This run uses the ASAP7 PDK with modified .lib files. The gates' delay, capacitance and power values were changed, so the results differ from those of the original ASAP7. The other PDK files (.lef, .gds, wire RC) are unchanged.

==> config.mk <==
export PLATFORM = asap7
export DESIGN_NAME = stp_loader_param_flat
export DESIGN_NICKNAME = d
export VERILOG_FILES = /design/src/rtl/stp_loader_param_pkg.sv /design/src/rtl/stp_loader_param_if.sv /design/src/rtl/stp_loader_param_coef_pipe.sv /design/src/rtl/stp_loader_param.sv /design/src/flat_wrapper.sv
export SDC_FILE = /design/constraint.sdc
export NUM_CORES = 1
export LEC_CHECK = 0
export BUFFER_PORTS_ARGS = -buffer_cell BUFx2_ASAP7_75t_R
export CAP_MARGIN = 10
export CORE_MARGIN = 0.5
export CORE_UTILIZATION = 43
export CORNER = TC
export CTS_CLUSTER_SIZE = 8
export DETAILED_ROUTE_END_ITERATION = 12
export PLACE_DENSITY = 0.86
export SYNTH_ARGS = -nofsm -noshare
export SYNTH_HDL_FRONTEND = slang
export SYNTH_SLANG_ARGS = --single-unit
export TC_NLDM_LIB_FILES = /design/modified/asap7sc7p5t_AO_RVT_TT_nldm_211120.lib /design/modified/asap7sc7p5t_INVBUF_RVT_TT_nldm_220122.lib /design/modified/asap7sc7p5t_OA_RVT_TT_nldm_211120.lib /design/modified/asap7sc7p5t_SIMPLE_RVT_TT_nldm_211120.lib /design/modified/asap7sc7p5t_SEQ_RVT_TT_nldm_220123.lib
==> constraint.sdc <==
# times in ps, capacitances in fF
create_clock -name clk -period 320 [get_ports clk]
set_clock_uncertainty 5 [all_clocks]
set_input_delay 16 -clock clk [delete_from_list [all_inputs] [get_ports clk]]
set_output_delay 16 -clock clk [all_outputs]
set_load 1 [all_outputs]
==> src/rtl/stp_loader_param_pkg.sv <==
// Shared types, status codes and helpers for the parametrised STP loader.
package stp_pkg;

   typedef enum logic [2:0] {
      IDLE,
      CHECK,
      STREAM,
      WR_N,
      ERROR,
      END
   } stp_state_e;

   localparam logic [31:0] STP_OK       = 32'd0;
   localparam logic [31:0] STP_ERR_DEG  = 32'd1;
   localparam logic [31:0] STP_ERR_VEC  = 32'd2;
   localparam logic [31:0] STATUS_RESET = 32'hFFFF_FFFF;

   // Ceiling log2, never below 1 so that depth-1 memories still get a real bus.
   function automatic int log2(input int value);
      int w;
      w = 1;
      while ((1 << w) < value) w = w + 1;
      return w;
   endfunction

endpackage

==> src/rtl/stp_loader_param_if.sv <==
// RAM and FIFO side of the STP loader: data RAM read, S/N RAM write, result/status FIFO push.
interface stp_loader_param_if
   import stp_pkg::*;
#(
   parameter int word_size   = 16,
   parameter int buffer_size = 1024,
   parameter int n_size      = 8,
   parameter int max_deg     = 10,
   parameter int n_width     = 5
) ();

   localparam int AW = log2(buffer_size);
   localparam int VW = log2(n_size);
   localparam int CW = log2(max_deg + 1);

   logic                 en_rd_data;
   logic [AW-1:0]        rd_addr_data_updated;
   logic [word_size-1:0] next_c;
   logic                 en_wr_S;
   logic [VW-1:0]        wr_addr_S_vec;
   logic [CW-1:0]        wr_addr_S_coef;
   logic [word_size-1:0] c;
   logic                 en_wr_N;
   logic [VW-1:0]        wr_addr_N;
   logic [n_width-1:0]   N_out;
   logic [31:0]          result;
   logic [31:0]          status;
   logic                 fifo_wr_en_r;
   logic                 fifo_wr_en_s;

   modport master (
      output en_rd_data, rd_addr_data_updated,
      input  next_c,
      output en_wr_S, wr_addr_S_vec, wr_addr_S_coef, c,
      output en_wr_N, wr_addr_N, N_out,
      output result, status, fifo_wr_en_r, fifo_wr_en_s
   );

   modport slave (
      input  en_rd_data, rd_addr_data_updated,
      output next_c,
      input  en_wr_S, wr_addr_S_vec, wr_addr_S_coef, c,
      input  en_wr_N, wr_addr_N, N_out,
      input  result, status, fifo_wr_en_r, fifo_wr_en_s
   );

endinterface

==> src/rtl/stp_loader_param_coef_pipe.sv <==
// Read/write counter pair: issues wrapped data-RAM reads and retires each word
// into the S RAM one cycle later, when the RAM's read data is valid.
module stp_coef_pipe
   import stp_pkg::*;
#(
   parameter int word_size   = 16,
   parameter int buffer_size = 1024,
   parameter int max_deg     = 10,
   parameter int n_width     = 5,
   localparam int AW = log2(buffer_size),
   localparam int CW = log2(max_deg + 1)
) (
   input  logic                 clk,
   input  logic                 rst,
   input  logic                 load,
   input  logic                 active,
   input  logic [AW-1:0]        base,
   input  logic [n_width-1:0]   n,
   input  logic [word_size-1:0] next_c,
   output logic                 rd_en,
   output logic [AW-1:0]        rd_addr,
   output logic                 wr_en,
   output logic [CW-1:0]        wr_coef,
   output logic [word_size-1:0] wr_data,
   output logic                 last_wr
);

   logic [AW-1:0]      rd_addr_q, rd_addr_d;
   logic [n_width:0]   k_q, k_d;
   logic               wr_valid_q, wr_valid_d;
   logic [n_width-1:0] j_q, j_d;

   // After the last read rd_addr_q already holds base+N+1, so it doubles as the final pointer.
   always_comb begin
      rd_addr_d  = rd_addr_q;
      k_d        = k_q;
      j_d        = j_q;
      wr_valid_d = 1'b0;
      rd_en      = active && (k_q <= {1'b0, n});
      if (load) begin
         rd_addr_d = base;
         k_d       = '0;
         j_d       = '0;
      end else if (active) begin
         wr_valid_d = rd_en;
         if (rd_en) begin
            rd_addr_d = (rd_addr_q == AW'(buffer_size - 1)) ? '0 : rd_addr_q + 1'b1;
            k_d       = k_q + 1'b1;
            j_d       = k_q[n_width-1:0];
         end
      end
   end

   always_ff @(posedge clk or posedge rst) begin
      if (rst) begin
         rd_addr_q  <= '0;
         k_q        <= '0;
         wr_valid_q <= 1'b0;
         j_q        <= '0;
      end else begin
         rd_addr_q  <= rd_addr_d;
         k_q        <= k_d;
         wr_valid_q <= wr_valid_d;
         j_q        <= j_d;
      end
   end

   assign rd_addr = rd_addr_q;
   assign wr_en   = wr_valid_q;
   assign wr_coef = wr_valid_q ? j_q[CW-1:0] : '0;
   assign wr_data = wr_valid_q ? next_c : '0;
   assign last_wr = wr_valid_q && (j_q == n);

endmodule

==> src/rtl/stp_loader_param.sv <==
// STP(A, N) executor: validates A/N, streams N+1 coefficients into S row A,
// records the degree in the N RAM and reports one result/status word pair.
module stp_loader_param
   import stp_pkg::*;
#(
   parameter int word_size   = 16,
   parameter int buffer_size = 1024,
   parameter int n_size      = 8,
   parameter int max_deg     = 10,
   parameter int n_width     = 5,
   localparam int AW = log2(buffer_size),
   localparam int VW = log2(n_size),
   localparam int CW = log2(max_deg + 1)
) (
   input  logic                clk,
   input  logic                rst,
   input  logic                start_stp,
   input  logic [AW-1:0]       rd_addr_data,
   input  logic [VW-1:0]       A,
   input  logic [n_width-1:0]  N,
   output logic                done_stp,
   stp_loader_param_if.master  bus
);

   stp_state_e         state_q, state_d;
   logic [VW-1:0]      a_q, a_d;
   logic [n_width-1:0] n_q, n_d;
   logic [31:0]        err_q, err_d;
   logic [31:0]        result_q, result_d;
   logic [31:0]        status_q, status_d;
   logic               load;
   logic               rd_en;
   logic               wr_en;
   logic               last_wr;
   logic [AW-1:0]      rd_addr;
   logic [CW-1:0]      wr_coef;
   logic [word_size-1:0] wr_data;

   // Vector index is checked before degree so a doubly-bad instruction reports code 2.
   always_comb begin
      state_d  = state_q;
      a_d      = a_q;
      n_d      = n_q;
      err_d    = err_q;
      result_d = result_q;
      status_d = status_q;
      load     = 1'b0;
      case (state_q)
         IDLE: begin
            if (start_stp) begin
               a_d     = A;
               n_d     = N;
               load    = 1'b1;
               state_d = CHECK;
            end
         end
         CHECK: begin
            if (32'(a_q) >= 32'(n_size)) begin
               err_d   = STP_ERR_VEC;
               state_d = ERROR;
            end else if (32'(n_q) > 32'(max_deg)) begin
               err_d   = STP_ERR_DEG;
               state_d = ERROR;
            end else begin
               state_d = STREAM;
            end
         end
         STREAM: begin
            if (last_wr) state_d = WR_N;
         end
         WR_N: begin
            result_d = 32'd1;
            status_d = STP_OK;
            state_d  = END;
         end
         ERROR: begin
            result_d = 32'd0;
            status_d = err_q;
            state_d  = END;
         end
         END: begin
            state_d = IDLE;
         end
         default: begin
            state_d = IDLE;
         end
      endcase
   end

   always_ff @(posedge clk or posedge rst) begin
      if (rst) begin
         state_q  <= IDLE;
         a_q      <= '0;
         n_q      <= '0;
         err_q    <= STP_OK;
         result_q <= 32'd0;
         status_q <= STATUS_RESET;
      end else begin
         state_q  <= state_d;
         a_q      <= a_d;
         n_q      <= n_d;
         err_q    <= err_d;
         result_q <= result_d;
         status_q <= status_d;
      end
   end

   stp_coef_pipe #(
      .word_size   (word_size),
      .buffer_size (buffer_size),
      .max_deg     (max_deg),
      .n_width     (n_width)
   ) u_coef_pipe (
      .clk     (clk),
      .rst     (rst),
      .load    (load),
      .active  (state_q == STREAM),
      .base    (rd_addr_data),
      .n       (n_q),
      .next_c  (bus.next_c),
      .rd_en   (rd_en),
      .rd_addr (rd_addr),
      .wr_en   (wr_en),
      .wr_coef (wr_coef),
      .wr_data (wr_data),
      .last_wr (last_wr)
   );

   assign done_stp                 = (state_q == END);
   assign bus.fifo_wr_en_r         = (state_q == END);
   assign bus.fifo_wr_en_s         = (state_q == END);
   assign bus.en_rd_data           = rd_en;
   assign bus.rd_addr_data_updated = rd_addr;
   assign bus.en_wr_S              = wr_en;
   assign bus.wr_addr_S_vec        = wr_en ? a_q : '0;
   assign bus.wr_addr_S_coef       = wr_coef;
   assign bus.c                    = wr_data;
   assign bus.en_wr_N              = (state_q == WR_N);
   assign bus.wr_addr_N            = (state_q == WR_N) ? a_q : '0;
   assign bus.N_out                = (state_q == WR_N) ? n_q : '0;
   assign bus.result               = result_q;
   assign bus.status               = status_q;

endmodule

==> src/flat_wrapper.sv <==
// flat-port wrapper written by rule: the top's interface ports become plain ports
module stp_loader_param_flat import stp_pkg::*;
#(
   parameter int word_size   = 16,
   parameter int buffer_size = 1024,
   parameter int n_size      = 8,
   parameter int max_deg     = 10,
   parameter int n_width     = 5,
   localparam int AW = log2(buffer_size),
   localparam int VW = log2(n_size),
   localparam int CW = log2(max_deg + 1)
)
  (clk, rst, start_stp, rd_addr_data, A, N, done_stp, bus_en_rd_data, bus_rd_addr_data_updated, bus_next_c, bus_en_wr_S, bus_wr_addr_S_vec, bus_wr_addr_S_coef, bus_c, bus_en_wr_N, bus_wr_addr_N, bus_N_out, bus_result, bus_status, bus_fifo_wr_en_r, bus_fifo_wr_en_s);
  stp_loader_param_if #(.word_size(word_size), .buffer_size(buffer_size), .n_size(n_size), .max_deg(max_deg), .n_width(n_width)) bus_i ();
  input  logic clk;
  input  logic rst;
  input  logic start_stp;
  input  logic [AW-1:0] rd_addr_data;
  input  logic [VW-1:0] A;
  input  logic [n_width-1:0] N;
  output logic done_stp;
  output wire logic [$bits(bus_i.en_rd_data)-1:0] bus_en_rd_data;
  output wire logic [$bits(bus_i.rd_addr_data_updated)-1:0] bus_rd_addr_data_updated;
  input wire logic [$bits(bus_i.next_c)-1:0] bus_next_c;
  output wire logic [$bits(bus_i.en_wr_S)-1:0] bus_en_wr_S;
  output wire logic [$bits(bus_i.wr_addr_S_vec)-1:0] bus_wr_addr_S_vec;
  output wire logic [$bits(bus_i.wr_addr_S_coef)-1:0] bus_wr_addr_S_coef;
  output wire logic [$bits(bus_i.c)-1:0] bus_c;
  output wire logic [$bits(bus_i.en_wr_N)-1:0] bus_en_wr_N;
  output wire logic [$bits(bus_i.wr_addr_N)-1:0] bus_wr_addr_N;
  output wire logic [$bits(bus_i.N_out)-1:0] bus_N_out;
  output wire logic [$bits(bus_i.result)-1:0] bus_result;
  output wire logic [$bits(bus_i.status)-1:0] bus_status;
  output wire logic [$bits(bus_i.fifo_wr_en_r)-1:0] bus_fifo_wr_en_r;
  output wire logic [$bits(bus_i.fifo_wr_en_s)-1:0] bus_fifo_wr_en_s;
  assign bus_en_rd_data = bus_i.en_rd_data;
  assign bus_rd_addr_data_updated = bus_i.rd_addr_data_updated;
  assign bus_i.next_c = bus_next_c;
  assign bus_en_wr_S = bus_i.en_wr_S;
  assign bus_wr_addr_S_vec = bus_i.wr_addr_S_vec;
  assign bus_wr_addr_S_coef = bus_i.wr_addr_S_coef;
  assign bus_c = bus_i.c;
  assign bus_en_wr_N = bus_i.en_wr_N;
  assign bus_wr_addr_N = bus_i.wr_addr_N;
  assign bus_N_out = bus_i.N_out;
  assign bus_result = bus_i.result;
  assign bus_status = bus_i.status;
  assign bus_fifo_wr_en_r = bus_i.fifo_wr_en_r;
  assign bus_fifo_wr_en_s = bus_i.fifo_wr_en_s;
  stp_loader_param #(.word_size(word_size), .buffer_size(buffer_size), .n_size(n_size), .max_deg(max_deg), .n_width(n_width)) u_core (.clk(clk), .rst(rst), .start_stp(start_stp), .rd_addr_data(rd_addr_data), .A(A), .N(N), .done_stp(done_stp), .bus(bus_i));
endmodule
==> asap7_excerpts/config.mk <==
# From asap7/config.mk (excerpt)
# A value set with ?= is a default, which the design's own settings replace.
export DONT_USE_CELLS          = *x1p*_ASAP7* *xp*_ASAP7*
export DONT_USE_CELLS          += SDF* ICG*
export IO_PLACER_H             ?= M4
export IO_PLACER_V             ?= M5
export MIN_ROUTING_LAYER       ?= M2
export MIN_CLK_ROUTING_LAYER   ?= M4
export MAX_ROUTING_LAYER       ?= M7
==> asap7_excerpts/tech.lef <==
# From asap7/lef/asap7_tech_1x_201209.lef (excerpt)
LAYER M2
  TYPE ROUTING ;
  DIRECTION HORIZONTAL ;
  WIDTH 0.018 ;
  PITCH 0.045 0.036 ;
END M2
LAYER M3
  TYPE ROUTING ;
  DIRECTION VERTICAL ;
  PITCH 0.036 ;
  WIDTH 0.018 ;
END M3
LAYER M4
  TYPE ROUTING ;
  DIRECTION HORIZONTAL ;
  PITCH 0.048 ;
  WIDTH 0.024 ;
END M4
LAYER M5
  TYPE ROUTING ;
  DIRECTION VERTICAL ;
  PITCH 0.048 ;
  WIDTH 0.024 ;
END M5
LAYER M6
  TYPE ROUTING ;
  DIRECTION HORIZONTAL ;
  PITCH 0.064 ;
  WIDTH 0.032 ;
END M6
LAYER M7
  TYPE ROUTING ;
  DIRECTION VERTICAL ;
  PITCH 0.064 ;
  WIDTH 0.032 ;
  TYPE ROUTING ;
  DIRECTION VERTICAL ;
END M7
# From asap7/lef/asap7sc7p5t_28_R_1x_220121a.lef (excerpt)
SITE asap7sc7p5t
  CLASS CORE ;
  SIZE 0.054 BY 0.270 ;
END asap7sc7p5t
==> asap7_excerpts/setRC.tcl <==
# From asap7/setRC.tcl (excerpt)
# Resistance in kohm and capacitance in fF, per um of wire. Final timing uses extracted values instead.
set_layer_rc -layer M2 -resistance 4.62311E-02 -capacitance 1.84542E-01
set_layer_rc -layer M3 -resistance 3.63251E-02 -capacitance 1.53955E-01
set_layer_rc -layer M4 -resistance 2.03083E-02 -capacitance 1.89434E-01
set_layer_rc -layer M5 -resistance 1.93005E-02 -capacitance 1.71593E-01
set_layer_rc -layer M6 -resistance 1.18619E-02 -capacitance 1.76146E-01
set_layer_rc -layer M7 -resistance 1.25311E-02 -capacitance 1.47030E-01
set_wire_rc -signal -resistance 3.23151E-02 -capacitance 1.73323E-01
set_wire_rc -clock -resistance 5.13971E-02 -capacitance 1.44549E-01
==> asap7_excerpts/modified/cells.lib <==
/* modified .lib: these are not the original PDK's values */
/* Excerpt of the modified library that the flow read. Cells: for some kinds of gate, the type with
   the most total area after synthesis of run 1. It also covers part of the worst setup path after
   synthesis of run 1. Some of that path's arcs have their delay table, with only the index points
   near the path's slews and loads. Of an arc's conditions, only those that set its delay on the
   path are kept. The other tables are samples, cut to their first index points. All files have the
   units and conditions of the first. Everything else is left out. */
/* /design/modified/asap7sc7p5t_AO_RVT_TT_nldm_211120.lib (modified) */
library (asap7sc7p5t_AO_RVT_TT_nldm_211120) {
  delay_model : table_lookup;
  capacitive_load_unit (1,ff);
  leakage_power_unit : "1pW";
  time_unit : "1ps";
  voltage_unit : "1V";
  nom_voltage : 0.7;
  lu_table_template (delay_template_7x7_x1) {
    variable_1 : input_net_transition;
    variable_2 : total_output_net_capacitance;
  }
  cell (AO21x1_ASAP7_75t_R) {
    area : 0.08748;
    leakage_power () {
      value : 141.96;
    }
    pin (Y) {
      direction : output;
      function : "(A1 * A2) + (B)";
    }
    pin (A1) {
      direction : input;
      capacitance : 0.539344;
      rise_capacitance : 0.539344;
      fall_capacitance : 0.531055;
    }
    pin (A2) {
      direction : input;
      capacitance : 0.552919;
      rise_capacitance : 0.552919;
      fall_capacitance : 0.552522;
    }
    pin (B) {
      direction : input;
      capacitance : 0.553615;
      rise_capacitance : 0.547575;
      fall_capacitance : 0.553615;
    }
  }
  cell (AO22x1_ASAP7_75t_R) {
    area : 0.13122;
    pin (Y) {
      direction : output;
      function : "(A1 * A2) + (B1 * B2)";
      timing () {
        related_pin : "A1";
        timing_sense : positive_unate;
        timing_type : combinational;
        when : "(A2 * !B1 * B2)";
        cell_fall (delay_template_7x7_x1) {
          index_1 ("10, 20, 40, 80");
          index_2 ("0.72, 1.44");
          values ( \
            "28.9944, 32.6034", \
            "31.928, 35.5309", \
            "37.2904, 40.8902", \
            "45.5215, 49.3335" \
          );
        }
      }
    }
    pin (A1) {
      direction : input;
      capacitance : 0.362087;
      rise_capacitance : 0.362087;
      fall_capacitance : 0.361554;
    }
    pin (A2) {
      direction : input;
      capacitance : 0.396319;
      rise_capacitance : 0.392131;
      fall_capacitance : 0.396319;
    }
    pin (B1) {
      direction : input;
      capacitance : 0.385024;
      rise_capacitance : 0.385024;
      fall_capacitance : 0.379841;
    }
    pin (B2) {
      direction : input;
      capacitance : 0.410739;
      rise_capacitance : 0.410739;
      fall_capacitance : 0.410542;
    }
  }
}
/* /design/modified/asap7sc7p5t_INVBUF_RVT_TT_nldm_220122.lib (modified) */
library (asap7sc7p5t_INVBUF_RVT_TT_nldm_211120) {
  lu_table_template (delay_template_7x7_x1) {
    variable_1 : input_net_transition;
    variable_2 : total_output_net_capacitance;
  }
  power_lut_template (power_template_7x7_x1) {
    variable_1 : input_transition_time;
    variable_2 : total_output_net_capacitance;
  }
  cell (BUFx2_ASAP7_75t_R) {
    area : 0.0729;
    leakage_power () {
      value : 113.234;
    }
    pin (Y) {
      direction : output;
      function : "A";
      internal_power () {
        related_pin : "A";
        rise_power (power_template_7x7_x1) {
          index_1 ("5, 10");
          index_2 ("1.44, 2.88");
          values ( \
            "0.234621, 0.24584", \
            "0.2297, 0.239988" \
          );
        }
      }
    }
    pin (A) {
      direction : input;
      capacitance : 0.539622;
      rise_capacitance : 0.539622;
      fall_capacitance : 0.539572;
    }
  }
  cell (BUFx6f_ASAP7_75t_R) {
    area : 0.1458;
    pin (Y) {
      direction : output;
      function : "A";
      timing () {
        related_pin : "A";
        timing_sense : positive_unate;
        timing_type : combinational;
        cell_fall (delay_template_7x7_x1) {
          index_1 ("20, 40, 80");
          index_2 ("2.88, 5.76, 11.52");
          values ( \
            "28.7015, 31.6965, 36.783", \
            "36.8195, 39.9631, 45.2263", \
            "48.031, 51.453, 56.9358" \
          );
        }
      }
    }
    pin (A) {
      direction : input;
      capacitance : 1.2149;
      rise_capacitance : 1.21371;
      fall_capacitance : 1.2149;
    }
  }
  cell (INVx1_ASAP7_75t_R) {
    area : 0.04374;
    leakage_power () {
      value : 51.6704;
    }
    pin (Y) {
      direction : output;
      function : "!A";
    }
    pin (A) {
      direction : input;
      capacitance : 0.675722;
      rise_capacitance : 0.675722;
      fall_capacitance : 0.675415;
    }
  }
  cell (INVx4_ASAP7_75t_R) {
    area : 0.08748;
    pin (Y) {
      direction : output;
      function : "!A";
      timing () {
        related_pin : "A";
        timing_sense : negative_unate;
        timing_type : combinational;
        cell_fall (delay_template_7x7_x1) {
          index_1 ("40, 80, 160");
          index_2 ("2.88, 5.76");
          values ( \
            "18.1433, 24.8892", \
            "23.6189, 32.9561", \
            "30.4889, 43.2674" \
          );
        }
      }
    }
    pin (A) {
      direction : input;
      capacitance : 2.54673;
      rise_capacitance : 2.54635;
      fall_capacitance : 2.54673;
    }
  }
}
/* /design/modified/asap7sc7p5t_OA_RVT_TT_nldm_211120.lib (modified) */
library (asap7sc7p5t_OA_RVT_TT_nldm_211120) {
  lu_table_template (delay_template_7x7_x1) {
    variable_1 : input_net_transition;
    variable_2 : total_output_net_capacitance;
  }
  cell (OA21x2_ASAP7_75t_R) {
    area : 0.10206;
    leakage_power () {
      value : 186.713;
    }
    pin (Y) {
      direction : output;
      function : "(A1 * B) + (A2 * B)";
      timing () {
        related_pin : "A1";
        timing_sense : positive_unate;
        timing_type : combinational;
        cell_rise (delay_template_7x7_x1) {
          index_1 ("5, 10");
          index_2 ("1.44, 2.88, 5.76");
          values ( \
            "20.6142, 24.2184, 30.4742", \
            "22.1006, 25.7024, 31.9504" \
          );
        }
      }
    }
    pin (A1) {
      direction : input;
      capacitance : 0.610152;
      rise_capacitance : 0.601859;
      fall_capacitance : 0.610152;
    }
    pin (A2) {
      direction : input;
      capacitance : 0.64338;
      rise_capacitance : 0.642316;
      fall_capacitance : 0.64338;
    }
    pin (B) {
      direction : input;
      capacitance : 0.629919;
      rise_capacitance : 0.629919;
      fall_capacitance : 0.621622;
    }
  }
}
/* /design/modified/asap7sc7p5t_SIMPLE_RVT_TT_nldm_211120.lib (modified) */
library (asap7sc7p5t_SIMPLE_RVT_TT_nldm_211120) {
  lu_table_template (delay_template_7x7_x1) {
    variable_1 : input_net_transition;
    variable_2 : total_output_net_capacitance;
  }
  power_lut_template (power_template_7x7_x1) {
    variable_1 : input_transition_time;
    variable_2 : total_output_net_capacitance;
  }
  cell (AND2x2_ASAP7_75t_R) {
    area : 0.08748;
    leakage_power () {
      value : 187.233;
    }
    pin (Y) {
      direction : output;
      function : "(A * B)";
      internal_power () {
        related_pin : "B";
        rise_power (power_template_7x7_x1) {
          index_1 ("5, 10");
          index_2 ("1.44, 2.88");
          values ( \
            "0.203113, 0.212308", \
            "0.199189, 0.208284" \
          );
        }
      }
    }
    pin (A) {
      direction : input;
      capacitance : 0.502659;
      rise_capacitance : 0.502659;
      fall_capacitance : 0.488907;
    }
    pin (B) {
      direction : input;
      capacitance : 0.547375;
      rise_capacitance : 0.547066;
      fall_capacitance : 0.547375;
    }
  }
  cell (AND3x2_ASAP7_75t_R) {
    area : 0.10206;
    pin (Y) {
      direction : output;
      function : "(A * B * C)";
      timing () {
        related_pin : "B";
        timing_sense : positive_unate;
        timing_type : combinational;
        cell_rise (delay_template_7x7_x1) {
          index_1 ("10, 20, 40");
          index_2 ("1.44, 2.88");
          values ( \
            "41.8457, 47.9383", \
            "45.1882, 51.2549", \
            "51.5304, 57.6251" \
          );
        }
      }
    }
    pin (A) {
      direction : input;
      capacitance : 0.614076;
      rise_capacitance : 0.612733;
      fall_capacitance : 0.614076;
    }
    pin (B) {
      direction : input;
      capacitance : 0.572837;
      rise_capacitance : 0.572837;
      fall_capacitance : 0.560944;
    }
    pin (C) {
      direction : input;
      capacitance : 0.607479;
      rise_capacitance : 0.607479;
      fall_capacitance : 0.594741;
    }
  }
  cell (NAND2x1_ASAP7_75t_R) {
    area : 0.08748;
    leakage_power () {
      value : 125.905;
    }
    pin (Y) {
      direction : output;
      function : "(!A) + (!B)";
    }
    pin (A) {
      direction : input;
      capacitance : 0.802048;
      rise_capacitance : 0.802048;
      fall_capacitance : 0.772717;
    }
    pin (B) {
      direction : input;
      capacitance : 0.802168;
      rise_capacitance : 0.800963;
      fall_capacitance : 0.802168;
    }
  }
  cell (NAND2x2_ASAP7_75t_R) {
    area : 0.1458;
    pin (Y) {
      direction : output;
      function : "(!A) + (!B)";
      timing () {
        related_pin : "A";
        timing_sense : negative_unate;
        timing_type : combinational;
        cell_rise (delay_template_7x7_x1) {
          index_1 ("20, 40, 80");
          index_2 ("2.88, 5.76");
          values ( \
            "27.2874, 35.8224", \
            "36.9138, 46.8457", \
            "50.6347, 64.0156" \
          );
        }
      }
    }
    pin (A) {
      direction : input;
      capacitance : 1.55686;
      rise_capacitance : 1.55686;
      fall_capacitance : 1.49651;
    }
    pin (B) {
      direction : input;
      capacitance : 1.65201;
      rise_capacitance : 1.65089;
      fall_capacitance : 1.65201;
    }
  }
  cell (NOR2x1_ASAP7_75t_R) {
    area : 0.08748;
    leakage_power () {
      value : 98.4754;
    }
    pin (Y) {
      direction : output;
      function : "(!A * !B)";
      timing () {
        related_pin : "A";
        timing_sense : negative_unate;
        timing_type : combinational;
        cell_rise (delay_template_7x7_x1) {
          index_1 ("5, 10, 20");
          index_2 ("0.72, 1.44");
          values ( \
            "10.5406, 13.727", \
            "12.2483, 15.4599", \
            "14.9596, 18.5332" \
          );
        }
      }
    }
    pin (A) {
      direction : input;
      capacitance : 0.811102;
      rise_capacitance : 0.780632;
      fall_capacitance : 0.811102;
    }
    pin (B) {
      direction : input;
      capacitance : 0.823916;
      rise_capacitance : 0.823916;
      fall_capacitance : 0.821915;
    }
  }
  cell (OR3x1_ASAP7_75t_R) {
    area : 0.08748;
    leakage_power () {
      value : 121.507;
    }
    pin (Y) {
      direction : output;
      function : "(A) + (B) + (C)";
    }
    pin (A) {
      direction : input;
      capacitance : 0.461377;
      rise_capacitance : 0.461377;
      fall_capacitance : 0.459741;
    }
    pin (B) {
      direction : input;
      capacitance : 0.431388;
      rise_capacitance : 0.42256;
      fall_capacitance : 0.431388;
    }
    pin (C) {
      direction : input;
      capacitance : 0.431611;
      rise_capacitance : 0.421959;
      fall_capacitance : 0.431611;
    }
  }
  cell (OR3x2_ASAP7_75t_R) {
    area : 0.10206;
    pin (Y) {
      direction : output;
      function : "(A) + (B) + (C)";
      timing () {
        related_pin : "B";
        timing_sense : positive_unate;
        timing_type : combinational;
        cell_fall (delay_template_7x7_x1) {
          index_1 ("10, 20, 40");
          index_2 ("1.44, 2.88, 5.76");
          values ( \
            "40.7337, 45.5063, 53.1162", \
            "43.4626, 48.237, 55.8627", \
            "49.086, 53.8125, 61.4272" \
          );
        }
      }
    }
    pin (A) {
      direction : input;
      capacitance : 0.461339;
      rise_capacitance : 0.461339;
      fall_capacitance : 0.460759;
    }
    pin (B) {
      direction : input;
      capacitance : 0.429867;
      rise_capacitance : 0.420998;
      fall_capacitance : 0.429867;
    }
    pin (C) {
      direction : input;
      capacitance : 0.452767;
      rise_capacitance : 0.443738;
      fall_capacitance : 0.452767;
    }
  }
  cell (TIEHIx1_ASAP7_75t_R) {
    area : 0.04374;
    leakage_power () {
      value : 0.885601;
    }
    pin (H) {
      direction : output;
      function : "1";
    }
  }
  cell (XNOR2x2_ASAP7_75t_R) {
    area : 0.16038;
    leakage_power () {
      value : 179.768;
    }
    pin (Y) {
      direction : output;
      function : "(A * B) + (!A * !B)";
      timing () {
        related_pin : "A";
        timing_sense : positive_unate;
        timing_type : combinational;
        when : "B";
        cell_rise (delay_template_7x7_x1) {
          index_1 ("5, 10, 20");
          index_2 ("1.44, 2.88, 5.76");
          values ( \
            "29.4942, 34.4718, 43.0199", \
            "31.0493, 36.0262, 44.576", \
            "34.0773, 39.0377, 47.5556" \
          );
        }
      }
    }
    pin (A) {
      direction : input;
      capacitance : 1.00183;
      rise_capacitance : 0.997445;
      fall_capacitance : 1.00183;
    }
    pin (B) {
      direction : input;
      capacitance : 0.968558;
      rise_capacitance : 0.968558;
      fall_capacitance : 0.860843;
    }
  }
}
/* /design/modified/asap7sc7p5t_SEQ_RVT_TT_nldm_220123.lib (modified) */
library (asap7sc7p5t_SEQ_RVT_TT_nldm_220123) {
  lu_table_template (delay_template_7x7) {
    variable_1 : input_net_transition;
    variable_2 : total_output_net_capacitance;
  }
  power_lut_template (passive_power_template_7x1) {
    variable_1 : input_transition_time;
  }
  cell (DFFASRHQNx1_ASAP7_75t_R) {
    area : 0.37908;
    leakage_power () {
      value : 450.146;
    }
    pin (QN) {
      direction : output;
      function : "IQN";
      timing () {
        related_pin : "CLK";
        timing_sense : non_unate;
        timing_type : rising_edge;
        cell_rise (delay_template_7x7) {
          index_1 ("5, 10");
          index_2 ("2.88, 5.76, 11.52");
          values ( \
            "59.1515, 71.9889, 94.0822", \
            "60.7247, 73.5629, 95.6565" \
          );
        }
      }
    }
    pin (CLK) {
      direction : input;
      capacitance : 0.398093;
      rise_capacitance : 0.398093;
      fall_capacitance : 0.396543;
      internal_power () {
        when : "(!D * !RESETN * !SETN * !QN)";
        rise_power (passive_power_template_7x1) {
          index_1 ("5, 10, 20");
          values ( \
            "0.234972, 0.232415, 0.228121" \
          );
        }
      }
    }
    pin (D) {
      direction : input;
      capacitance : 0.483044;
      rise_capacitance : 0.483044;
      fall_capacitance : 0.480529;
    }
    pin (RESETN) {
      direction : input;
      capacitance : 0.636219;
      rise_capacitance : 0.636219;
      fall_capacitance : 0.634099;
    }
    pin (SETN) {
      direction : input;
      capacitance : 0.928327;
      rise_capacitance : 0.926426;
      fall_capacitance : 0.928327;
    }
    ff (IQN,IQNN) {
      clear : "!SETN";
      clocked_on : "CLK";
      next_state : "!D";
      preset : "!RESETN";
    }
  }
}
The following results are with the modified .lib, not the original.
; The excerpt's cells in the synthesized netlist of run 1
[synth_cells_by_type]
columns = cell, n, area_um2
row1 = DFFASRHQNx1, 37, 14.026
row2 = BUFx2, 72, 5.249
row3 = AND2x2, 20, 1.750
row4 = OA21x2, 15, 1.531
row5 = NOR2x1, 17, 1.487
row6 = OR3x1, 17, 1.487
row7 = INVx1, 30, 1.312
row8 = AO21x1, 13, 1.137
row9 = NAND2x1, 13, 1.137
row10 = XNOR2x2, 4, 0.642
row11 = BUFx6f, 4, 0.583
row12 = AO22x1, 3, 0.394
row13 = OR3x2, 3, 0.306
row14 = NAND2x2, 2, 0.292
row15 = AND3x2, 1, 0.102
row16 = INVx4, 1, 0.087
row17 = TIEHIx1, 1, 0.044
row18 = other types (20), 59, 6.357
row19 = total, 312, 37.923

; Cell delays on the worst setup path before layout of run 1
; Ideal clock, no wire load.
[synth_path_start]
kind = flip-flop to flip-flop
launch_clk_at_ps = 0.0
[synth_path_arcs]
columns = cell, arc, edges, input_slew_ps, load_fF, arc_delay_ps
row1 = DFFASRHQNx1, CLK -> QN, rise -> rise, 0.0, 3.36, 59.7
row2 = INVx1, A -> Y, rise -> fall, 39.4, 1.32, 24.2
row3 = AO22x1, A1 -> Y, fall -> fall, 26.4, 0.43, 32.2
row4 = OR3x2, B -> Y, fall -> fall, 10.9, 2.99, 46.0
row5 = NAND2x2, A -> Y, fall -> rise, 22.9, 5.08, 35.4
row6 = INVx4, A -> Y, rise -> fall, 45.4, 3.95, 21.5
row7 = BUFx6f, A -> Y, fall -> fall, 23.8, 6.12, 33.6
row8 = NAND2x2, B -> Y, fall -> rise, 16.1, 1.51, 18.1
row9 = AND3x2, B -> Y, rise -> rise, 31.9, 0.48, 44.9
[synth_path_end]
t_arrival_ps = 315.7
t_required_ps = 292.5
slack_ps = -23.2

The following results are with the modified .lib, not the original.
==> results_tabular.tex, run 1 <==
\begin{tabular}{lr}
\hline
Metric & Value \\
\hline
\multicolumn{2}{l}{\textbf{Run status}} \\
Status & complete, but fails checks \\
Violated checks & setup timing \\
\multicolumn{2}{l}{\textbf{Timing}} \\
Total setup violations reported at the end of the flow & 26 \\
Maximum frequency from static timing analysis & between 2 and 3 GHz \\
Slew at the pin closest to its max-slew limit & $\sim$120 ps \\
Unrepaired setup endpoints after global routing & true \\
Clock period minus worst slack & approximately 350 ps \\
Slew Viols, Final & 0 \\
Max-slew headroom & 0.6360 \\
Share of the cycle needed by the critical path after routing & 1.086 \\
Post-layout worst setup margin & -27.47 ps \\
Total count of hold-check failures in the final report & 0 \\
\multicolumn{2}{l}{\textbf{Power and ir drop}} \\
Sequential power share & 0.265 \\
P\_int & 0.4908 mW \\
Lkg Pwr & roughly 50 nW \\
Pwr dens & $\sim$15,000 nW/um\^{}2 \\
Switching part of the total & 0.3682 \\
Clock network fraction of design power & 0.099 \\
Switch Pwr & 0.2861 mW \\
Worst VDD drop & roughly 3600 uV \\
Combinational Power Share & 0.636 \\
\multicolumn{2}{l}{\textbf{Setup path}} \\
Cell-by-cell trace of the critical path & INVx2 -> AO22x2 -> OR3x2 -> NAND2x2 -> INVx5 -> BUFx6f \\
Slack of the worst reg-to-reg path & -24 ps \\
Critical path depth in cells & 6 \\
Crit Path Max Fanout & 4 \\
Required time of the critical path & 299 ps \\
Critical path's largest stage delay & between 70 and 80 ps \\
Category of the critical setup timing path & reg2out \\
Cell with the biggest individual delay on the critical path & DFFASRHQNx1 \\
Arrival time reported for the critical path endpoint & about 330 ps \\
Sort of element at the start of the critical path & flop \\
Top Family by Delay on Critical Path & simple AND/OR/NAND/NOR gates \\
CP bufs+invs & 3 \\
Critical Path Sink Type & output pin \\
Number of cells on the worst reg-to-reg path & 8 \\
\multicolumn{2}{l}{\textbf{Drt}} \\
Routed wire length per instance & between 1.5 and 2 um \\
Final routed DRC violation total & 0 \\
Count of routing violations after the opening detailed-route iteration & 83 \\
Antenna violation net count after detailed routing & 0 \\
Via count & 3,303 \\
Routed vias/inst & 5.744 \\
Number of detailed-route iterations in the first pass & 3 \\
Drt total wl & 870 um \\
\multicolumn{2}{l}{\textbf{Placed design}} \\
Dpl cells & 517 \\
Buffers added on ports & around 120 \\
Estimated wirelength of the detail-placed design & roughly 650 um \\
Final weighted congestion in routability-driven placement & roughly 0.54 \\
Cell area after placement & approximately 48 sq um \\
\multicolumn{2}{l}{\textbf{Floorplanning}} \\
Width of the die & approximately 10 um \\
Starting density of the core & 0.4422 \\
Ports & between 100 and 150 \\
Total die area & approximately 110 sq um \\
Number of placement rows & 34 \\
Core area & roughly 86 sq um \\
Vertical extent of the die & approximately 10 um \\
\multicolumn{2}{l}{\textbf{Clock network}} \\
Clock tree from TritonCTS & built \\
Clk pin slew, worst setup/hold paths & around 43 ps \\
Clock insertion delay at the later pin of the skew report & approximately 75 ps \\
Sinks on the clock net & 37 \\
H-tree lvl count & 2 \\
Worst-case clock buffer depth & 2 \\
Root Buffer & BUFx2 \\
TritonCTS buffer count & 5 \\
\multicolumn{2}{l}{\textbf{Final layout}} \\
Register area & about 14 sq um \\
Filler cells & 452 \\
Antenna Cells & 0 \\
Non-filler cells in the finished layout & roughly 580 \\
Number of nets at the end of the flow & approximately 540 \\
Final instance area & $\sim$53 sq um \\
Share of final-layout standard cells stronger than drive strength 1 & 0.5503 \\
Area added between synthesis and finish & 40.75\% \\
Fin util & 0.6224 \\
Area of combinational cells with multiple inputs & 16.43 sq um \\
\multicolumn{2}{l}{\textbf{Yosys}} \\
Prevailing post-synth register cell & DFFASRHQNx1 \\
Dominant cell by count in the synthesized netlist & BUFx2 \\
Share of flip-flops with an asynchronous set or reset after synthesis & 1.000 \\
Netlist area before placement & between 30 and 40 sq um \\
Number of distinct standard cells referenced by the synthesized netlist & 37 \\
Synth warn & 1 \\
Commonest cells in the synthesized netlist & BUFx2 (72), DFFASRHQNx1 (37), INVx1 (30) \\
Number of synthesized register bits & 37 \\
Most area-hungry cell type in the Yosys netlist & DFFASRHQNx1 \\
Seq/Total Area, Yosys & 0.3699 \\
Gate count after technology mapping & roughly 310 \\
Synth top area cells & DFFASRHQNx1 (37\%), BUFx2 (14\%), AND2x2 (4.6\%), OA21x2 (4.0\%), NOR2x1 (3.9\%) \\
Synth Area per Inst & 0.1215 sq um \\
Share of Yosys cell area claimed by the top area cell type & 0.3699 \\
\multicolumn{2}{l}{\textbf{Flow run}} \\
Max-capacitance violation count & 0 \\
\multicolumn{2}{l}{\textbf{Global routing}} \\
Overflow left after global routing & 0 \\
Global-route wire length before repair & approximately 1400 um \\
Combined global-route utilization of all metal layers & 0.09862 \\
Number of global-route vias before repair & around 3,100 \\
Pin count of the biggest net entering global routing & 26 \\
\multicolumn{2}{l}{\textbf{Min path}} \\
Cell depth of the worst min-delay path & 4 \\
Class of the tightest hold or removal check & in2reg \\
\hline
\end{tabular}
[routing by layer]
layer / wire length [um] / GRT usage / vias to the layer above
M4: 113 / 0.04883 / 68
M7: 0 / 0 / -
M2: 298 / 0.2025 / 1687
M3: 420 / 0.1996 / 272
M5: 37 / 0.03054 / 0
M1: - / - / 1276
M6: 0 / 0 / 0
[power groups by stage]
| stage | clock network [mW] | logic [mW] | registers (mW) |
|---|---|---|---|
| after floorplan | 0 | 0.320 | 0.207 |
| after CTS | 0.0777 | 0.482 | 0.205 |
| after global routing | 0.0816 | 0.516 | 0.209 |
| final | 0.0770 | 0.494 | 0.206 |
| after detailed placement | 0 | 0.442 | 0.209 |
| after global placement | 0 | 0.436 | 0.208 |
[cells in the final DEF (no fill, tap or decap), drive strengths merged]
cell	instances
XNOR2	4
OR3	20
OR4	2
OR2	5
OA21	15
AND4	5
AOI21	3
AND2	20
TIEHI	37
OA211	8
TIELO	31
AOI211	2
AO21	13
INV	38
OA22	1
OAI22	1
OA221	1
OR5	1
AND3	16
AO32	2
BUF	202
NOR3	1
NOR2	17
OAI21	4
AO22	4
DFFASRHQN	37
NAND2	15
AOI22	2
[through the flow]
stage	hold slack, ps	power (mW)	TNS [ps]	setup slack, ps
CTS	1.920	0.7648	-242.7	-25.77
detailed placement	44.37	0.6509	-14.00	-9.690
global placement	44.76	0.6434	-0.1474	-0.1474
floorplan	21.93	0.5269	-83.13	-16.18
finish	6.699	0.7769	-312.0	-27.47
global route	1.865	0.8070	-542.1	-37.19
[flip-flops by register name (all words and copies together) (netlist names)]
signal,count
u_core.state_q,3
u_core.u_coef_pipe.wr_en,1
u_core.bus.status,2
u_core.n_q,5
u_core.u_coef_pipe.rd_addr,10
u_core.bus.result,1
u_core.u_coef_pipe.k_q,6
u_core.a_q,3
u_core.u_coef_pipe.j_q,5
u_core.err_q,1
[logic make-up after synthesis]
logic type | synth area share
AOI/OAI and AO/OA | 0.1676
buffers and inverters | 0.1980
DFF | 0.3699
and+or+nand+nor | 0.2453
other | 0.002307
xor gates and xnor gates | 0.01692
[path summary, 6_finish.rpt]
check | from | end
worst max-delay path | u_core.n_q[1] | bus_en_rd_data
worst min-delay path | N[3] | u_core.n_q[3]
worst max register to register | u_core.n_q[1] | u_core.u_coef_pipe.k_q[0]
worst min register to register | u_core.err_q[0] | u_core.err_q[0]
max in group asynchronous | rst | u_core.u_coef_pipe.k_q[0]
min in group asynchronous | rst | u_core.a_q[2]
[cell type report]
type,count,area share
tie,68,0.05572
inverter,34,0.03196
timing repair buffer,196,0.2882
clock buffer,6,0.009560
multi-input combinational,162,0.3078
tap,68,0.03715
timing repair inverter,2,0.004644
clock inverter,2,0.002185
sequential,37,0.2628
[repair_timing]
item / in CTS / in global routing
setup buffers: 7 / 5
pin swaps: 16 / 7
gates cloned: 2 / 0
endpoints found under the hold margin: 37 / 5
resized for setup: 14 / 5
endpoints found under the setup margin: 22 / 48
hold buffers: 33 / 5
[worst register-to-register path, stage delays in order (launching register included)]
cell,delay (ps)
DFFASRHQNx1,71
INVx2,18
AO22x2,31
OR3x2,43
NAND2x2,35
INVx5,24
BUFx6f,36
NAND2x2,20
AND3x2,43
Power figures use the tool's default switching activity.
==> run 2: changes to the inputs <==
Settings changed: CORE_MARGIN 0.5 to 1.
The following results are with the modified .lib, not the original.
==> results_tabular.tex, run 2 (synthesis gave the netlist of run 1 again) <==
\begin{tabular}{lr}
\hline
Metric & Value \\
\hline
\multicolumn{2}{l}{\textbf{Drt}} \\
M3 WL post-DR & 420 um (unchanged) \\
Routed length on M4 & 160 um (+42\%) \\
Final routed DRC violation total & 0 (unchanged) \\
Number of detailed-route iterations in the first pass & 4 (+1) \\
Routed vias/inst & 5.870 (+2.2\%) \\
Uppermost signal routing layer after detailed routing & M5 \\
Wire length on M2 & 309 um (+3.7\%) \\
Antenna violation net count after detailed routing & 0 (unchanged) \\
Count of routing violations after the opening detailed-route iteration & 81 (-2.4\%) \\
Drt total wl & 942 um (+8.3\%) \\
Routed wire length per instance & 1.673 um (+11\%) \\
Via count & 3,305 (+0.061\%) \\
\multicolumn{2}{l}{\textbf{Floorplanning}} \\
Number of placement rows & 34 (unchanged) \\
Ports & 148 (unchanged) \\
Total die area & 129.8 sq um (+20\%) \\
Core area & 85.76 sq um (unchanged) \\
Vertical extent of the die & 11.39 um (+9.6\%) \\
Width of the die & 11.39 um (+9.6\%) \\
Starting density of the core & 0.4422 (unchanged) \\
\multicolumn{2}{l}{\textbf{Final layout}} \\
Share of final-layout standard cells stronger than drive strength 1 & 0.5414 (-0.008882) \\
Non-filler cells in the finished layout & 563 (-2.1\%) \\
Number of nets at the end of the flow & 531 (-2.2\%) \\
Fin util & 0.6110 (-0.01139) \\
Area added between synthesis and finish & 38.18\% \\
Most frequent cells in the layout & BUFx2 (153), DFFASRHQNx1 (37), TIEHIx1 (37) \\
Antenna Cells & 0 (unchanged) \\
Most common cell after layout, fill and taps aside & BUFx2 \\
Number of flip-flops under the largest register name & 10 (unchanged) \\
\multicolumn{2}{l}{\textbf{Placed design}} \\
Estimated wirelength of the detail-placed design & 717.5 um (+11\%) \\
Dpl cells & 516 (-0.19\%) \\
Buffers added on ports & 116 (unchanged) \\
Final weighted congestion in routability-driven placement & 0.5919 (+10\%) \\
\multicolumn{2}{l}{\textbf{Setup path}} \\
Top Family by Delay on Critical Path & simple AND/OR/NAND/NOR gates \\
Sort of element at the start of the critical path & flop \\
Critical path's largest stage delay & 72 ps (about the same) \\
CP bufs+invs & 3 (unchanged) \\
Required time of the critical path & 369 ps (+70 ps) \\
Category of the critical setup timing path & reg2reg \\
Cell-by-cell trace of the critical path & INVx2 -> AO22x1 -> OR3x2 -> NAND2x2 -> INVx5 -> BUFx6f -> NAND2x2 -> AND3x2 \\
Cell with the biggest individual delay on the critical path & DFFASRHQNx1 \\
Launching element of the worst setup path & u\_core.n\_q[1] \\
Dominant cell type by count on the critical path & NAND2x2 \\
Arrival time reported for the critical path endpoint & 402 ps (+75 ps) \\
Critical Path Sink Type & flop \\
Launching point of the worst reg2reg path & u\_core.n\_q[1] \\
Crit Path Max Fanout & 11 (+7) \\
\multicolumn{2}{l}{\textbf{Run status}} \\
Violated checks & setup timing \\
Status & complete, but fails checks \\
\multicolumn{2}{l}{\textbf{Clock network}} \\
Root Buffer & BUFx2 \\
TritonCTS buffer count & 5 (unchanged) \\
H-tree lvl count & 2 (unchanged) \\
Clk pin slew, worst setup/hold paths & 47 ps (+4 ps) \\
Clock insertion delay at the later pin of the skew report & 74 ps (-2 ps) \\
Worst-case clock buffer depth & 2 (unchanged) \\
Sinks on the clock net & 37 (unchanged) \\
Clock tree from TritonCTS & built \\
\multicolumn{2}{l}{\textbf{Global routing}} \\
Overflow left after global routing & 0 (unchanged) \\
Global-route wire length before repair & 1446 um (+2.6\%) \\
Combined global-route utilization of all metal layers & 0.08735 (-0.01127) \\
Number of global-route vias before repair & 3,174 (+0.92\%) \\
Pin count of the biggest net entering global routing & 27 (+3.8\%) \\
\multicolumn{2}{l}{\textbf{Timing}} \\
Max-slew headroom & 0.5001 (-0.1359) \\
Unrepaired setup endpoints after global routing & true \\
Total setup violations reported at the end of the flow & 24 (-7.7\%) \\
Slew Viols, Final & 0 (unchanged) \\
Maximum frequency from static timing analysis & 2.838 GHz (-1.4\%) \\
Clock period minus worst slack & 352.3 ps (+4.879 ps) \\
Post-layout worst setup margin & -32.35 ps (-4.879 ps) \\
Slew at the pin closest to its max-slew limit & 160.0 ps (+43.49 ps) \\
Total negative slack & -388.2 ps (-76.22 ps) \\
Total count of hold-check failures in the final report & 0 (unchanged) \\
Share of the cycle needed by the critical path after routing & 1.101 (+0.01525) \\
\multicolumn{2}{l}{\textbf{Power and ir drop}} \\
Pwr dens & 14,640 nW/um\^{}2 (+0.58\%) \\
Worst VDD drop & 4197 uV (+16\%) \\
Lkg Pwr & 48.69 nW (-2.8\%) \\
\multicolumn{2}{l}{\textbf{Flow run}} \\
Max-capacitance violation count & 0 (unchanged) \\
\multicolumn{2}{l}{\textbf{Min path}} \\
Class of the tightest hold or removal check & in2async \\
\hline
\end{tabular}
[run 2: area by class of cell]
type | instances | area [sq um]
clock buffer | 6 | 0.5103
timing repair buffer | 185 | 14.52
fill | 450 | 33.36
tap | 68 | 1.983
clock inverter | 2 | 0.1166
sequential | 37 | 14.03
multi-input combinational | 162 | 16.49
inverter | 34 | 1.706
tie | 68 | 2.974
timing repair inverter | 1 | 0.07290
[run 2: worst register-to-register path: cells and delay by family (launching register included)]
family | cells | stage delay [ps]
AND/OR/NAND/NOR | 4 | 154
flip-flops | 1 | 72
buffers and inverters | 3 | 71
AO/OA/AOI/OAI | 1 | 31
[run 2: metrics by stage]
step	instance area [sq um]	setup WS, ps	power, mW	hold WS [ps]
after floorplan	40.87	-16.18	0.5269	21.93
final	52.40	-32.35	0.7671	3.242
after detailed placement	48.29	-18.62	0.6508	44.66
after global placement	48.29	-8.204	0.6449	44.65
after CTS	51.77	-28.79	0.7464	2.043
after global routing	52.40	-42.95	0.7964	0.5287
[run 2: metal layers]
layer / track usage / vias up
M1: - / 1252
M6: 0 / 0
M3: 0.1805 / 266
M4: 0.04280 / 56
M7: 0 / -
M2: 0.1743 / 1731
M5: 0.02914 / 0
[run 2: timing repair]
action	CTS	global route
setup endpoints to repair	22	70
gates resized for setup	5	11
setup buffers	2	2
hold buffers	33	0
cloned	1	1
endpoints found under the hold margin	42	0
pin swaps	1	3
[run 2: worst paths after layout]
kind,to,slack [ps],cells after the start
hold reg to reg,u_core.err_q[0],49,1
setup / recovery,u_core.u_coef_pipe.k_q[0],-32,8
setup reg to reg,u_core.u_coef_pipe.k_q[0],-32,8
min in group clk,u_core.u_coef_pipe.rd_addr[8],5,4
max in group asynchronous,u_core.u_coef_pipe.j_q[0],189,4
hold / removal,u_core.u_coef_pipe.rd_addr[9],3,3
[run 2: power breakdown]
part | leakage (nW) | switching, mW | internal, mW
registers | 9.61 | 0.0473 | 0.160
clock network | 0.556 | 0.0432 | 0.0345
logic | 38.5 | 0.195 | 0.287
total | 48.7 | 0.285 | 0.482
==> run 3: changes to the inputs <==
Settings changed: CORE_ASPECT_RATIO from default to 0.9, CORE_MARGIN 1 to default, SETUP_SLACK_MARGIN from default to 2.0.
The following results are with the modified .lib, not the original.
==> results_tabular.tex, run 3 (synthesis gave the netlist of run 1 again) <==
\begin{tabular}{lr}
\hline
Metric & Value \\
\hline
\multicolumn{2}{l}{\textbf{Final layout}} \\
Non-filler cells in the finished layout & 573 (+1.8\%) \\
Area of combinational cells with multiple inputs & 16.49 sq um (unchanged) \\
Number of nets at the end of the flow & 545 (+2.6\%) \\
Most frequent cells in the layout & BUFx2 (144), BUFx3 (47), DFFASRHQNx1 (37), TIEHIx1 (37), TIELOx1 (31) \\
Number of flip-flops under the largest register name & 10 (unchanged) \\
Area added between synthesis and finish & 42.94\% \\
Antenna Cells & 0 (unchanged) \\
Filler cells & 435 (-3.3\%) \\
Share of final-layout standard cells stronger than drive strength 1 & 0.5560 (+0.01458) \\
Register area & 14.03 sq um (unchanged) \\
Most common cell after layout, fill and taps aside & BUFx2 \\
\multicolumn{2}{l}{\textbf{Timing}} \\
Share of the cycle needed by the critical path after routing & 1.099 (-0.002173) \\
Unrepaired setup endpoints after global routing & true \\
Smallest hold slack & 5.339 ps (+2.097 ps) \\
Max-slew headroom & 0.5052 (+0.005136) \\
Maximum frequency from static timing analysis & 2.844 GHz (+0.20\%) \\
Clock period minus worst slack & 351.7 ps (-0.6954 ps) \\
Total setup violations reported at the end of the flow & 27 (+13\%) \\
Slew at the pin closest to its max-slew limit & 158.3 ps (-1.644 ps) \\
Slew Viols, Final & 0 (unchanged) \\
Total count of hold-check failures in the final report & 0 (unchanged) \\
Post-layout worst setup margin & -31.65 ps (+0.6954 ps) \\
Total negative slack & -387.8 ps (+0.4520 ps) \\
\multicolumn{2}{l}{\textbf{Global routing}} \\
Number of global-route vias before repair & 3,249 (+2.4\%) \\
Pin count of the biggest net entering global routing & 32 (+19\%) \\
Overflow left after global routing & 0 (unchanged) \\
Combined global-route utilization of all metal layers & 0.08932 (+0.001973) \\
Global-route wire length before repair & 1507 um (+4.2\%) \\
\multicolumn{2}{l}{\textbf{Clock network}} \\
TritonCTS buffer count & 5 (unchanged) \\
Root Buffer & BUFx2 \\
Clock tree from TritonCTS & built \\
Clock insertion delay at the later pin of the skew report & 73 ps (about the same) \\
Clk pin slew, worst setup/hold paths & 44 ps (-3 ps) \\
H-tree lvl count & 2 (unchanged) \\
Worst-case clock buffer depth & 2 (unchanged) \\
Sinks on the clock net & 37 (unchanged) \\
\multicolumn{2}{l}{\textbf{Setup path}} \\
Arrival time reported for the critical path endpoint & 416 ps (+14 ps) \\
Sort of element at the start of the critical path & flop \\
Critical Path Sink Type & flop \\
Crit Path Max Fanout & 5 (-6) \\
Category of the critical setup timing path & reg2reg \\
Cell with the biggest individual delay on the critical path & DFFASRHQNx1 \\
Top Family by Delay on Critical Path & simple AND/OR/NAND/NOR gates \\
CP bufs+invs & 3 (unchanged) \\
Cell-by-cell trace of the critical path & INVx4 -> AND4x1 -> OA221x2 -> NAND2x2 -> BUFx6f -> BUFx12f -> OR5x1 -> AND3x1 \\
Critical path's largest stage delay & 73 ps (about the same) \\
Required time of the critical path & 384 ps (+15 ps) \\
\multicolumn{2}{l}{\textbf{Placed design}} \\
Estimated wirelength of the detail-placed design & 736.6 um (+2.7\%) \\
Dpl cells & 514 (-0.39\%) \\
Final weighted congestion in routability-driven placement & 0.5720 (-3.4\%) \\
Buffers added on ports & 116 (unchanged) \\
\multicolumn{2}{l}{\textbf{Power and ir drop}} \\
Pwr dens & 15,080 nW/um\^{}2 (+3.0\%) \\
Worst VDD drop & 4720 uV (+12\%) \\
Lkg Pwr & 52.60 nW (+8.0\%) \\
\multicolumn{2}{l}{\textbf{Flow run}} \\
Max-capacitance violation count & 0 (unchanged) \\
\multicolumn{2}{l}{\textbf{Drt}} \\
Final routed DRC violation total & 0 (unchanged) \\
Routed vias/inst & 5.888 (+0.31\%) \\
Via count & 3,374 (+2.1\%) \\
M3 WL post-DR & 474 um (+13\%) \\
Routed wire length per instance & 1.716 um (+2.5\%) \\
Wire length on M2 & 307 um (-0.65\%) \\
Number of detailed-route iterations in the first pass & 2 (-2) \\
Antenna violation net count after detailed routing & 0 (unchanged) \\
Drt total wl & 983 um (+4.4\%) \\
Routed length on M4 & 147 um (-8.1\%) \\
Uppermost signal routing layer after detailed routing & M5 \\
Count of routing violations after the opening detailed-route iteration & 76 (-6.2\%) \\
\multicolumn{2}{l}{\textbf{Floorplanning}} \\
Width of the die & 11.90 um (+4.5\%) \\
Ports & 148 (unchanged) \\
Total die area & 129.8 sq um (about the same) \\
Number of placement rows & 32 (-5.9\%) \\
Starting density of the core & 0.4466 (+0.004406) \\
Core area & 84.91 sq um (-0.99\%) \\
Vertical extent of the die & 10.91 um (-4.2\%) \\
\multicolumn{2}{l}{\textbf{Run status}} \\
Status & complete, but fails checks \\
Violated checks & setup timing \\
\multicolumn{2}{l}{\textbf{Min path}} \\
Class of the tightest hold or removal check & in2reg \\
\hline
\end{tabular}
[run 3: cell count changes in the layout (fill, tap and decap cells not counted), sizes merged]
cell  change
BUF      +14
[run 3: worst min-delay path, cell delays in order]
cell and delay (ps):
BUFx2 20, BUFx2 24, AO32x1 21, AO21x1 21
[run 3: timing repair]
item / 4_1_cts / 5_1_grt
hold endpoints to repair: 43 / 0
gates cloned: 3 / 1
pin swaps: 7 / 7
hold buffers: 32 / 0
setup buffers: 10 / 7
resized for setup: 27 / 12
setup endpoints to repair: 28 / 52
[run 3: per-stage QoR]
step	setup slack (ps)	util	area, sq um	power [mW]
5_1_grt	-39.19	0.6384	54.21	0.8465
3_3_place_gp	-13.07	0.5694	48.35	0.6559
4_1_cts	-27.19	0.6295	53.45	0.7944
6_report	-31.65	0.6384	54.21	0.8175
3_5_place_dp	-21.58	0.5694	48.35	0.6631
2_1_floorplan	-16.11	-	40.87	0.5270
[run 3: final cells by class]
class                   count  share of cell area
well taps                  64             0.03443
clock buffers               7             0.01130
tie cells                  68             0.05487
flip-flops and latches     37              0.2587
multi-input cells         162              0.3042
inverters                  34             0.03174
clock inverters             1            0.001076
repair inverters            2            0.003765
repair buffers            198              0.2999
[run 3: routing by layer]
metal  global-route usage  vias up
M3                 0.1804      292
M2                 0.1840     1719
M1                      -     1280
M7                      0        -
M6                      0        0
M5                0.03188        0
M4                0.04051       83
[run 3: path summary, 6_finish.rpt]
check / startpoint / endpoint / slack [ps] / cells after the start
setup / recovery: u_core.state_q[1] / u_core.u_coef_pipe.rd_addr[8] / -32 / 8
hold / removal: rd_addr_data[2] / u_core.u_coef_pipe.rd_addr[2] / 5 / 4
setup reg to reg: u_core.state_q[1] / u_core.u_coef_pipe.rd_addr[8] / -32 / 8
hold reg to reg: u_core.err_q[0] / u_core.err_q[0] / 49 / 1
max in group asynchronous: rst / u_core.state_q[2] / 194 / 4
min in group asynchronous: rst / u_core.a_q[0] / 5 / 3
[run 3: power breakdown]
part           internal (mW)  total, mW  switching [mW]
Sequential             0.160      0.205          0.0448
Clock                 0.0405     0.0816          0.0411
Combinational          0.324      0.531           0.207
